==> src/rtl/dff_force_ctrl.sv <==
// Force controller for a bank of N set/reset flops: grants one of two requesters,
// pulses s or r for HOLD cycles, waits GAP cycles, then checks the read-back q.
module dff_force_ctrl #(
  parameter int N    = 8,
  parameter int HOLD = 3,
  parameter int GAP  = 1
) (
  input  logic         clk,
  input  logic         rst_n,
  input  logic         req0,
  input  logic         req1,
  input  logic         op0,
  input  logic         op1,
  input  logic [N-1:0] mask0,
  input  logic [N-1:0] mask1,
  input  logic [N-1:0] q,
  output logic [N-1:0] s,
  output logic [N-1:0] r,
  output logic         ack0,
  output logic         ack1,
  output logic         err,
  output logic         busy
);

  typedef enum logic [2:0] {IDLE, FORCE, RELEASE, CHECK, DONE} state_t;

  localparam logic [3:0] HOLD_M1 = 4'(HOLD - 1);
  localparam logic [3:0] GAP_M1  = 4'(GAP - 1);

  state_t       state_q, state_d;
  logic [3:0]   cnt_q, cnt_d;
  logic         rr_q, rr_d;
  logic         gnt_q, gnt_d;
  logic         op_q, op_d;
  logic [N-1:0] mask_q, mask_d;
  logic [N-1:0] s_q, s_d, r_q, r_d;
  logic         ack0_q, ack0_d, ack1_q, ack1_d;
  logic         err_q, err_d, busy_q, busy_d;
  logic         sel;

  always_comb begin
    state_d = state_q;
    cnt_d   = cnt_q;
    rr_d    = rr_q;
    gnt_d   = gnt_q;
    op_d    = op_q;
    mask_d  = mask_q;
    err_d   = 1'b0;
    sel     = 1'b0;
    case (state_q)
      IDLE: begin
        if (req0 || req1) begin
          // rr_q names the requester that wins a tie
          sel    = (req0 && req1) ? rr_q : req1;
          gnt_d  = sel;
          rr_d   = ~sel;
          op_d   = sel ? op1 : op0;
          mask_d = sel ? mask1 : mask0;
          if (mask_d == '0) begin
            state_d = DONE;
          end else begin
            state_d = FORCE;
            cnt_d   = HOLD_M1;
          end
        end
      end
      FORCE: begin
        if (cnt_q == 4'd0) begin
          state_d = RELEASE;
          cnt_d   = GAP_M1;
        end else begin
          cnt_d = cnt_q - 4'd1;
        end
      end
      RELEASE: begin
        if (cnt_q == 4'd0) state_d = CHECK;
        else               cnt_d   = cnt_q - 4'd1;
      end
      CHECK: begin
        state_d = DONE;
        err_d   = |((q ^ {N{op_q}}) & mask_q);
      end
      DONE:    state_d = IDLE;
      default: state_d = IDLE;
    endcase
  end

  // Outputs are derived from the next state so they come straight off flops
  always_comb begin
    s_d    = (state_d == FORCE &&  op_d) ? mask_d : '0;
    r_d    = (state_d == FORCE && !op_d) ? mask_d : '0;
    ack0_d = (state_d == DONE) && !gnt_d;
    ack1_d = (state_d == DONE) &&  gnt_d;
    busy_d = (state_d != IDLE);
  end

  always_ff @(posedge clk or negedge rst_n) begin
    if (!rst_n) begin
      state_q <= IDLE;
      cnt_q   <= 4'd0;
      rr_q    <= 1'b0;
      s_q     <= '0;
      r_q     <= '0;
      ack0_q  <= 1'b0;
      ack1_q  <= 1'b0;
      err_q   <= 1'b0;
      busy_q  <= 1'b0;
    end else begin
      state_q <= state_d;
      cnt_q   <= cnt_d;
      rr_q    <= rr_d;
      s_q     <= s_d;
      r_q     <= r_d;
      ack0_q  <= ack0_d;
      ack1_q  <= ack1_d;
      err_q   <= err_d;
      busy_q  <= busy_d;
    end
  end

  // Latched transaction data; only meaningful while busy, so left unreset
  always_ff @(posedge clk) begin
    gnt_q  <= gnt_d;
    op_q   <= op_d;
    mask_q <= mask_d;
  end

  assign s    = s_q;
  assign r    = r_q;
  assign ack0 = ack0_q;
  assign ack1 = ack1_q;
  assign err  = err_q;
  assign busy = busy_q;

endmodule

==> config.mk <==
export PLATFORM = ihp-sg13g2
export DESIGN_NAME = dff_force_ctrl
export DESIGN_NICKNAME = d
export VERILOG_FILES = /design/src/rtl/dff_force_ctrl.sv
export SDC_FILE = /design/constraint.sdc
export NUM_CORES = 1
export LEC_CHECK = 0
export BUFFER_PORTS_ARGS = -buffer_cell sg13g2_buf_2
export CAP_MARGIN = 15
export CORE_UTILIZATION = 40
export DETAILED_ROUTE_END_ITERATION = 12
export PLACE_DENSITY = 0.78
export SLEW_MARGIN = 10
export SYNTH_ARGS = -nofsm -noshare
export SYNTH_HDL_FRONTEND = slang
export SYNTH_SLANG_ARGS = --single-unit
export TNS_END_PERCENT = 20
==> constraint.sdc <==
create_clock -name clk -period 1.31 [get_ports clk]
set_clock_uncertainty 0.15 [all_clocks]
set_input_delay 0.3275 -clock clk [delete_from_list [all_inputs] [get_ports clk]]
set_output_delay 0.3275 -clock clk [all_outputs]
set_load 0.01 [all_outputs]
==> reports/metrics.cfg, run 1 <==
[placement]
dp_hpwl_um = 4950
portBuffers = 49
gp_congestion = 0.582
post_dp_cell_area_um2 = 4030
dp.cells = 262

[route]
vias = 1515
metal3_length_um = 2880
wl_metal2_um = 3090
routedWlPerCell_um = 22.2
metal4_length_um = 76
drtAntennaViolNets = 0
drtIter0Drc = 74
dr.pass1.iters = 4
vias_per_cell = 5.55
routed_wl_um = 6050
drc = 0

[global_route]
antenna_found_initial = 0
grt_overflow = 0
track_usage_pct = 5.64
grt_max_degree = 9
grt_pass1_wl_um = 9560
grt_pass1_vias = 1582

[final_layout]
postLayoutCellArea_um2 = 4180
final.fill_count = 434
diodes = 0
nets = 303
stdcell_count = 273
syn2layout_area_growth_pct = 29.3
drive_gt1_share_pct = 25.6

[sta]
fin_crit_sh_pct = 93.3
max_freq_ghz = 0.818
setup_viol = 0
hold_viol = 0
slew_headroom_pct = 91.7
rsz0062_at_grt = true
fin_crit_ns = 1.22
fanout_violations = 0
timing.final.max_slew_violations = 0
worst_pin_slew_ns = 0.209

[clock_network]
clockRootBuffer = buf_4
htreeDepth = 3
numCtsBuffers = 9
clk_path_buf_depth = 2
clock-sinks = 38
cts_tree = built
cts.clk_slew.worst_paths_ns = 0.04
clock_latency_ns = 0.22
cts_setup_buffers = 0

[setup_path]
path_max_fanout = 8
r2r-end = s[6]$_DFF_PN0_
timing.rr.start = rr_q$_DFFE_PN0P_
r2r_cells = 6
path_class = flop to flop
crit_path_start_kind = flop
worst_setup_path_end_kind = flop
cp.required_ns = 1.27
cp.arrival_ns = 1.18
r2r_slack_ns = 0.09

[yosys]
synthTopCellsByArea = dfrbpq_1 58%, mux2_1 10%, and2_1 5.9%
synth_area_um2 = 3240
synth_cell_types = 28
ys_seq_area_share_pct = 57.5
synth-seq-cells = 38
avgSynthCellArea_um2 = 19.4
synth_warnings = 1
synth_top_area_cell = dfrbpq_1
syn-instance-count = 167
synth_top_area_share_pct = 57.5

[floorplan]
die_x_um = 125
dieArea_um2 = 15600
top_level_ports = 50
rows = 23
coreArea_um2 = 7760
fp.dieH_um = 125
start_util_pct = 41.7
nWellTaps = 0

[power_and_ir_drop]
power_w = 0.00407
pwr_density_cell_nw_per_um2 = 972
power_leakage_nw = 247
peakVddDrop_mv = 7.53

[hold_path]
whs_endpoint = rr_q$_DFFE_PN0P_
hp-start = rr_q$_DFFE_PN0P_
whs_path_depth = 2
hp-class = flop to flop

[flow_run]
drv_cap = 0

[run_status]
status = completed

-- state kept, by name, indices dropped and copies added, names as in the netlist --
register,flops
ack1,1
ack0,1
busy,1
cnt_q,4
op_q,1
err,1
r,8
gnt_q,1
mask_q,8
state_q,3
s,8
rr_q,1
-- worst max path at each step --
stage,start,to,slack (ns),cells after the start
detailed placement,mask1[5],r[5]$_DFF_PN0_,-0.13,6
global placement,mask1[5],cnt_q[0]$_DFFE_PN0P_,-0.10,6
finish,rr_q$_DFFE_PN0P_,s[6]$_DFF_PN0_,0.09,6
CTS,rr_q$_DFFE_PN0P_,r[5]$_DFF_PN0_,0.06,6
global route,state_q[0]$_DFF_PN0_,s[7]$_DFF_PN0_,-0.0003,6
floorplan,mask1[1],r[0]$_DFF_PN0_,0.02,6
-- cell type report --
class | instances | area, um^2 | share of cell area (%)
clock buffer | 9 | 131 | 3.12
clock inverter | 2 | 10.9 | 0.260
inverter | 11 | 59.9 | 1.43
multi-input combinational | 114 | 1280 | 30.7
sequential | 38 | 1860 | 44.6
tie | 10 | 72.6 | 1.74
timing repair buffer | 89 | 762 | 18.2
-- report_power, final --
| group | switching (W) | internal [W] | total, W |
|---|---|---|---|
| clock network | 0.000247 | 0.000256 | 0.000503 |
| registers | 0.000134 | 0.00217 | 0.00230 |
| logic | 0.000597 | 0.000662 | 0.00126 |
-- worst max-delay path, stage by stage (launching register included) --
cell and delay [ns]:
dfrbpq_2 0.20, nand2b_1 0.08, and2_1 0.13, buf_4 0.14, mux2_1 0.19, mux2_1 0.14
and2_1 0.08
-- Yosys cell counts --
| library cell | n |
|---|---|
| a21o_1 | 5 |
| a21oi_1 | 9 |
| a221oi_1 | 2 |
| a22oi_1 | 6 |
| and2_1 | 21 |
| and3_1 | 3 |
| and4_1 | 1 |
| buf_1 | 1 |
| buf_2 | 1 |
| buf_4 | 1 |
| dfrbpq_1 | 38 |
| inv_1 | 11 |
| mux2_1 | 18 |
| nand2_1 | 6 |
| nand2b_1 | 8 |
| nand3_1 | 1 |
| nand3b_1 | 2 |
| nand4_1 | 2 |
| nor2_1 | 5 |
| nor2b_1 | 3 |
| nor2b_2 | 1 |
| nor3_1 | 4 |
| nor3_2 | 1 |
| nor4_1 | 4 |
| nor4_2 | 1 |
| o21ai_1 | 10 |
| or2_1 | 1 |
| tiehi | 1 |
-- layout by cell type, fill, tap and decap left out --
master	synthesis	routed
buf_2	1	52
dfrbpq_1	38	37
buf_1	1	34
and2_1	21	21
mux2_1	18	18
inv_1	11	13
buf_4	1	12
o21ai_1	10	10
tiehi	1	10
nand2b_1	8	8
a21oi_1	9	8
nand2_1	6	6
a22oi_1	6	6
nor2_1	5	5
nor4_1	4	4
nor3_1	4	4
a21o_1	5	4
and3_1	3	3
nor2b_1	3	3
nand3b_1	2	2
nand4_1	2	2
a221oi_1	2	2
nor3_2	1	1
nor2b_2	1	1
nor4_2	1	1
a21o_2	0	1
and4_1	1	1
nand3_1	1	1
a21oi_2	0	1
or2_1	1	1
dfrbpq_2	0	1
-- repair_timing --
action	4_1_cts	5_1_grt
setup endpoints to repair	0	18
hold buffers	0	0
gates resized for setup	0	3
-- per-stage QoR --
step	setup WS (ns)	hold WS [ns]	utilization, %	TNS (ns)
final	0.0878	0.154	53.9	0
after global routing	-0.000250	0.175	53.9	-0.000250
after CTS	0.0582	0.157	53.8	0
after detailed placement	-0.133	0.143	51.9	-2.26
after global placement	-0.101	0.133	51.9	-1.83
after floorplan	0.0154	0.114	-	0
-- cell families (layout without fill, tap and decap cells) --
group	Yosys count	count (layout)	synth area share, %
and+or+nand+nor	64	64	19.1
DFF	38	38	57.5
AOI/OAI and AO/OA	32	32	10.2
muxes	18	18	10.1
buffers and inverters	14	111	2.80
other	1	10	0.224
-- per-layer routing --
metal / GRT usage, % / part of all wire [%]
Metal2: 13.9 / 51
Metal3: 9.20 / 48
Metal4: 0 / 1.3
Metal5: 0 / 0
(Power assumes the default switching activity.)
==> run 2: changes to the inputs <==
--- a/config.mk
+++ b/config.mk
@@ -7,9 +7,10 @@
 export LEC_CHECK = 0
 export BUFFER_PORTS_ARGS = -buffer_cell sg13g2_buf_2
 export CAP_MARGIN = 15
-export CORE_UTILIZATION = 40
+export CORE_UTILIZATION = 30
 export DETAILED_ROUTE_END_ITERATION = 12
-export PLACE_DENSITY = 0.78
+export GPL_ROUTABILITY_DRIVEN = 1
+export PLACE_DENSITY = 0.64
 export SLEW_MARGIN = 10
 export SYNTH_ARGS = -nofsm -noshare
 export SYNTH_HDL_FRONTEND = slang
==> reports/metrics.cfg, run 2 (synthesized netlist as in run 1, its figures left out) <==
[clock_network]
holdBufCountCts = 0  ; unchanged
cts_setup_buffers = 0  ; unchanged
clk_path_buf_depth = 2  ; unchanged
clock_latency_ns = 0.23  ; was 0.22 ns
htreeDepth = 3  ; unchanged
clockRootBuffer = buf_4  ; unchanged
cts.clk_slew.worst_paths_ns = 0.04  ; about the same
cts_resized = 0  ; unchanged
numCtsBuffers = 9  ; unchanged
clock-sinks = 38  ; unchanged
cts_tree = built  ; unchanged

[global_route]
antenna_found_initial = 0  ; unchanged
track_usage_pct = 4.76  ; was 5.64%
grt_pass1_wl_um = 9850  ; was 9560 um
grt_max_degree = 9  ; unchanged
grt_overflow = 0  ; unchanged
grt_pass1_vias = 1615  ; was 1582

[placement]
gp_congestion = 0.575  ; was 0.582
post_dp_cell_area_um2 = 4050  ; was 4030 um^2
portBuffers = 49  ; unchanged
dp.cells = 265  ; was 262
dp_hpwl_um = 5100  ; was 4950 um

[power_and_ir_drop]
pwr-share-clk_pct = 12.5  ; was 12.4%
seqPwrFrac_pct = 56.3  ; was 56.7%
power_switching_w = 0.000984  ; was 0.000978 W
pwr_density_cell_nw_per_um2 = 967  ; was 972 nW/um^2
p_comb_share_pct = 31.2  ; was 31.0%
power_leakage_nw = 410  ; was 247 nW
peakVddDrop_mv = 4.90  ; was 7.53 mV
swShare_pct = 24.1  ; was 24.0%
p_int_w = 0.00310  ; was 0.00309 W

[final_layout]
nets = 306  ; was 303
diodes = 0  ; unchanged
mostFrequentLayoutCell = buf_2  ; unchanged
syn2layout_area_growth_pct = 30.4  ; was 29.3%
post-route-util_pct = 40.1  ; was 53.9%
postLayoutCellArea_um2 = 4220  ; was 4180 um^2
stdcell_count = 276  ; was 273
drive_gt1_share_pct = 25.7  ; was 25.6%
mostFrequentLayoutCells = 52 x buf_2, 38 x dfrbpq_1, 37 x buf_1, 20 x and2_1, 18 x mux2_1  ; was 52 x buf_2, 37 x dfrbpq_1, 34 x buf_1, 21 x and2_1, 18 x mux2_1
final.fill_count = 696  ; was 434

[sta]
hold_viol = 0  ; unchanged
setup_viol = 0  ; unchanged
timing.final.max_slew_violations = 0  ; unchanged
setup_tns_ns = 0  ; unchanged
hold_slack_ns = 0.141  ; was 0.154 ns
fin_crit_sh_pct = 92.7  ; was 93.3%
fanout_violations = 0  ; unchanged
rsz0062_at_grt = false  ; was true
max_freq_ghz = 0.824  ; was 0.818 GHz
worst_pin_slew_ns = 0.224  ; was 0.209 ns
slew_headroom_pct = 91.1  ; was 91.7%
fin_crit_ns = 1.21  ; was 1.22 ns

[floorplan]
nWellTaps = 0  ; unchanged
top_level_ports = 50  ; unchanged
fp.dieH_um = 139  ; was 125 um
dieArea_um2 = 19300  ; was 15600 um^2
coreArea_um2 = 10500  ; was 7760 um^2
die_x_um = 139  ; was 125 um
start_util_pct = 30.7  ; was 41.7%
rows = 27  ; was 23

[route]
routedWlPerCell_um = 22.8  ; was 22.2 um
routed.top_layer = Metal5  ; was Metal4
vias_per_cell = 5.26  ; was 5.55
drtIter0Drc = 63  ; was 74
routed_wl_um = 6290  ; was 6050 um
metal4_length_um = 17  ; was 76 um
dr.pass1.iters = 4  ; unchanged
wl_metal2_um = 3200  ; was 3090 um
drc = 0  ; unchanged
drtAntennaViolNets = 0  ; unchanged
metal3_length_um = 3070  ; was 2880 um
vias = 1452  ; was 1515

[hold_path]
hp-class = flop to flop  ; unchanged

[setup_path]
path_max_fanout = 8  ; unchanged
cp.required_ns = 1.27  ; about the same
path_class = flop to flop  ; unchanged
worst_setup_path_end_kind = flop  ; unchanged
crit_path_start_kind = flop  ; unchanged
cp.arrival_ns = 1.18  ; about the same

[run_status]
status = completed  ; unchanged

[flow_run]
drv_cap = 0  ; unchanged

==> run 2: final timing paths <==
| kind | slack (ns) | cells past startpoint | start | end |
|---|---|---|---|---|
| max reg2reg | 0.1 | 5 | rr_q$_DFFE_PN0P_ | r[3]$_DFF_PN0_ |
| max in group asynchronous | 0.62 | 2 | rst_n | cnt_q[2]$_DFFE_PN0P_ |
| max | 0.1 | 5 | rr_q$_DFFE_PN0P_ | r[3]$_DFF_PN0_ |
| min reg2reg | 0.14 | 2 | cnt_q[3]$_DFFE_PN0P_ | cnt_q[3]$_DFFE_PN0P_ |
| min in group asynchronous | 0.19 | 1 | rst_n | r[5]$_DFF_PN0_ |
| min | 0.14 | 2 | cnt_q[3]$_DFFE_PN0P_ | cnt_q[3]$_DFFE_PN0P_ |
==> run 2: power by group through the flow <==
stage	combinational (W)	sequential, W	clock [W]
after CTS	0.00127	0.00230	0.000521
after global routing	0.00143	0.00233	0.000575
after global placement	0.00126	0.00232	0
after detailed placement	0.00127	0.00232	0
final	0.00127	0.00230	0.000510
after floorplan	0.000750	0.00236	0
==> run 2: per-layer routing <==
layer | track usage [%] | up-vias
Metal1 | - | 821
Metal2 | 11.1 | 623
Metal3 | 8.26 | 6
Metal4 | 0 | 2
Metal5 | 0 | -
==> run 2: area by class of cell <==
type | count | area, um^2 | area share, %
Sequential cell | 38 | 1860 | 44.1
Multi-Input combinational cell | 114 | 1290 | 30.6
Timing Repair Buffer | 92 | 793 | 18.8
Clock buffer | 9 | 131 | 3.10
Tie cell | 10 | 72.6 | 1.72
Inverter | 11 | 59.9 | 1.42
Clock inverter | 2 | 10.9 | 0.258
==> run 2: worst max-delay path, stage by stage (launching register included) <==
cell and delay (ns):
dfrbpq_1 0.20, nand2b_2 0.11, and2_2 0.14, mux2_1 0.20, a21o_2 0.20, and2_1 0.10
==> run 2: per-stage QoR <==
| stage | setup WS, ns | power, W |
|---|---|---|
| finish | 0.0958 | 0.00408 |
| global route | 0.00494 | 0.00433 |
| CTS | 0.0253 | 0.00409 |
| detailed placement | -0.127 | 0.00359 |
| global placement | -0.116 | 0.00357 |
| floorplan | 0.0154 | 0.00311 |
==> run 3: changes to the inputs <==
--- a/config.mk
+++ b/config.mk
@@ -7,10 +7,12 @@
 export LEC_CHECK = 0
 export BUFFER_PORTS_ARGS = -buffer_cell sg13g2_buf_2
 export CAP_MARGIN = 15
+export CELL_PAD_IN_SITES_DETAIL_PLACEMENT = 0
+export CELL_PAD_IN_SITES_GLOBAL_PLACEMENT = 1
 export CORE_UTILIZATION = 30
 export DETAILED_ROUTE_END_ITERATION = 12
 export GPL_ROUTABILITY_DRIVEN = 1
-export PLACE_DENSITY = 0.64
+export PLACE_DENSITY = 0.74
 export SLEW_MARGIN = 10
 export SYNTH_ARGS = -nofsm -noshare
 export SYNTH_HDL_FRONTEND = slang
==> reports/metrics.cfg, run 3 (synthesized netlist as in run 1, its figures left out) <==
[sta]
timing.final.max_slew_violations = 0  ; unchanged
hold_slack_ns = 0.142  ; was 0.141 ns
fanout_violations = 0  ; unchanged
setup_tns_ns = 0  ; unchanged
max_freq_ghz = 0.801  ; was 0.824 GHz
worst_slack_ns = 0.0618  ; was 0.0958 ns
worst_pin_slew_ns = 0.199  ; was 0.224 ns
slew_headroom_pct = 92.1  ; was 91.1%
fin_crit_sh_pct = 95.3  ; was 92.7%
hold_viol = 0  ; unchanged
fin_crit_ns = 1.25  ; was 1.21 ns
setup_viol = 0  ; unchanged

[final_layout]
final.fill_count = 677  ; was 696
diodes = 0  ; unchanged
seqCellArea_um2 = 1870  ; was 1860 um^2
nets = 310  ; was 306
drive_gt1_share_pct = 26.4  ; was 25.7%
mostFrequentLayoutCells = 54 x buf_2, 40 x buf_1, 35 x dfrbpq_1, 20 x and2_1, 18 x mux2_1  ; was 52 x buf_2, 38 x dfrbpq_1, 37 x buf_1, 20 x and2_1, 18 x mux2_1
postLayoutCellArea_um2 = 4240  ; was 4220 um^2
mostFrequentLayoutCell = buf_2  ; unchanged
multi_input_area_um2 = 1280  ; was 1290 um^2
syn2layout_area_growth_pct = 31.2  ; was 30.4%

[global_route]
track_usage_pct = 4.71  ; was 4.76%
metal2_usage_pct = 10.9  ; was 11.1%
grt.busiest_layer = Metal2  ; unchanged
antenna_found_initial = 0  ; unchanged
gr-usage-metal3_pct = 8.10  ; was 8.26%
grt_pass1_wl_um = 9940  ; was 9850 um
grt_max_degree = 9  ; unchanged
grt_overflow = 0  ; unchanged
grt_use_metal4_pct = 0.169  ; was 0%
grt_pass1_vias = 1632  ; was 1615

[power_and_ir_drop]
pwr_density_cell_nw_per_um2 = 964  ; was 967 nW/um^2
pwr-share-clk_pct = 12.3  ; was 12.5%
power_switching_w = 0.000976  ; was 0.000984 W
p_int_w = 0.00312  ; was 0.00310 W
peakVddDrop_mv = 9.91  ; was 4.90 mV
seqPwrFrac_pct = 56.5  ; was 56.3%
p_comb_share_pct = 31.3  ; was 31.2%
power_leakage_nw = 414  ; was 410 nW
swShare_pct = 23.8  ; was 24.1%

[floorplan]
rows = 27  ; unchanged
nWellTaps = 0  ; unchanged
die_x_um = 139  ; unchanged
dieArea_um2 = 19300  ; unchanged
start_util_pct = 30.7  ; unchanged
top_level_ports = 50  ; unchanged
coreArea_um2 = 10500  ; unchanged
fp.dieH_um = 139  ; unchanged

[placement]
preCtsSetupSlack_ns = -0.155  ; was -0.127 ns
post_dp_cell_area_um2 = 4060  ; was 4050 um^2
dp_hpwl_um = 5220  ; was 5100 um
gp_congestion = 0.583  ; was 0.575
portBuffers = 49  ; unchanged

[hold_path]
whs_endpoint = rr_q$_DFFE_PN0P_  ; was cnt_q[3]$_DFFE_PN0P_
hp-start = rr_q$_DFFE_PN0P_  ; was cnt_q[3]$_DFFE_PN0P_
whs_path_depth = 2  ; unchanged
hp-class = flop to flop  ; unchanged

[route]
routed_wl_um = 6320  ; was 6290 um
dr.pass1.iters = 4  ; unchanged
drtIter0Drc = 34  ; was 63
routedWlPerCell_um = 22.6  ; was 22.8 um
drtAntennaViolNets = 0  ; unchanged
drc = 0  ; unchanged
vias_per_cell = 5.26  ; about the same
vias = 1473  ; was 1452

[clock_network]
clock_latency_ns = 0.22  ; was 0.23 ns
numCtsBuffers = 9  ; unchanged
clockRootBuffer = buf_4  ; unchanged
cts_tree = built  ; unchanged
cts.clk_slew.worst_paths_ns = 0.04  ; about the same
clk_path_buf_depth = 2  ; unchanged
htreeDepth = 3  ; unchanged
clock-sinks = 38  ; unchanged

[setup_path]
r2r-end = s[2]$_DFF_PN0_  ; was r[3]$_DFF_PN0_
r2r_cells = 7  ; was 5
cp.arrival_ns = 1.21  ; was 1.18 ns
cp.required_ns = 1.27  ; about the same
timing.rr.start = rr_q$_DFFE_PN0P_  ; unchanged
path_max_fanout = 4  ; was 8
path_class = input pin to flop  ; was flop to flop
crit_path_start_kind = input pin  ; was flop
worst_setup_path_end_kind = flop  ; unchanged
r2r_slack_ns = 0.11  ; was 0.1 ns

[flow_run]
drv_cap = 0  ; unchanged

[run_status]
status = completed  ; unchanged

==> run 3: worst max-delay path: stages <==
cell     delay, ns
buf_2         0.07
nor4_1        0.20
nand4_1       0.18
o21ai_1       0.10
o21ai_1       0.14
buf_2         0.12
and2_1        0.07
==> run 3: power groups by stage <==
stage / clock network (W) / registers, W / logic, W
6_report: 0.000502 / 0.00231 / 0.00128
3_5_place_dp: 0 / 0.00233 / 0.00127
3_3_place_gp: 0 / 0.00232 / 0.00126
2_1_floorplan: 0 / 0.00236 / 0.000750
4_1_cts: 0.000527 / 0.00231 / 0.00128
5_1_grt: 0.000567 / 0.00235 / 0.00143
==> run 3: final cells by class <==
type	instances	share of cell area, %
multi-input combinational	114	30.3
sequential	38	44.0
tie	10	1.71
clock buffer	9	3.08
timing repair buffer	96	19.3
clock inverter	2	0.257
inverter	11	1.41
==> run 3: metrics by stage <==
stage | util, % | std cells | power, W
4_1_cts | 39.9 | 278 | 0.00411
5_1_grt | 40.3 | 280 | 0.00435
2_1_floorplan | - | 176 | 0.00311
3_3_place_gp | 38.6 | 267 | 0.00359
6_report | 40.3 | 280 | 0.00409
3_5_place_dp | 38.6 | 267 | 0.00360
==> run 3: repair_timing <==
item,CTS,global route
setup buffers,0,2
pin swaps,1,4
resized for setup,0,7
gates cloned,0,0
endpoints found under the setup margin,1,18
hold buffers,0,0
==> run 3: how the worst max path moves through the flow <==
stage / startpoint / end / cells after the start
after floorplan: mask1[1] / r[0]$_DFF_PN0_ / 6
after global placement: mask1[5] / s[2]$_DFF_PN0_ / 7
after detailed placement: mask1[1] / s[2]$_DFF_PN0_ / 7
after CTS: state_q[0]$_DFF_PN0_ / s[2]$_DFF_PN0_ / 6
after global routing: mask0[5] / s[2]$_DFF_PN0_ / 7
final: mask1[1] / s[2]$_DFF_PN0_ / 7
==> run 3: layer usage <==
| metal | routed length, um | up-vias |
|---|---|---|
| Metal5 | 0 | - |
| Metal3 | 3130 | 10 |
| Metal4 | 96 | 0 |
| Metal2 | 3090 | 633 |
| Metal1 | - | 830 |
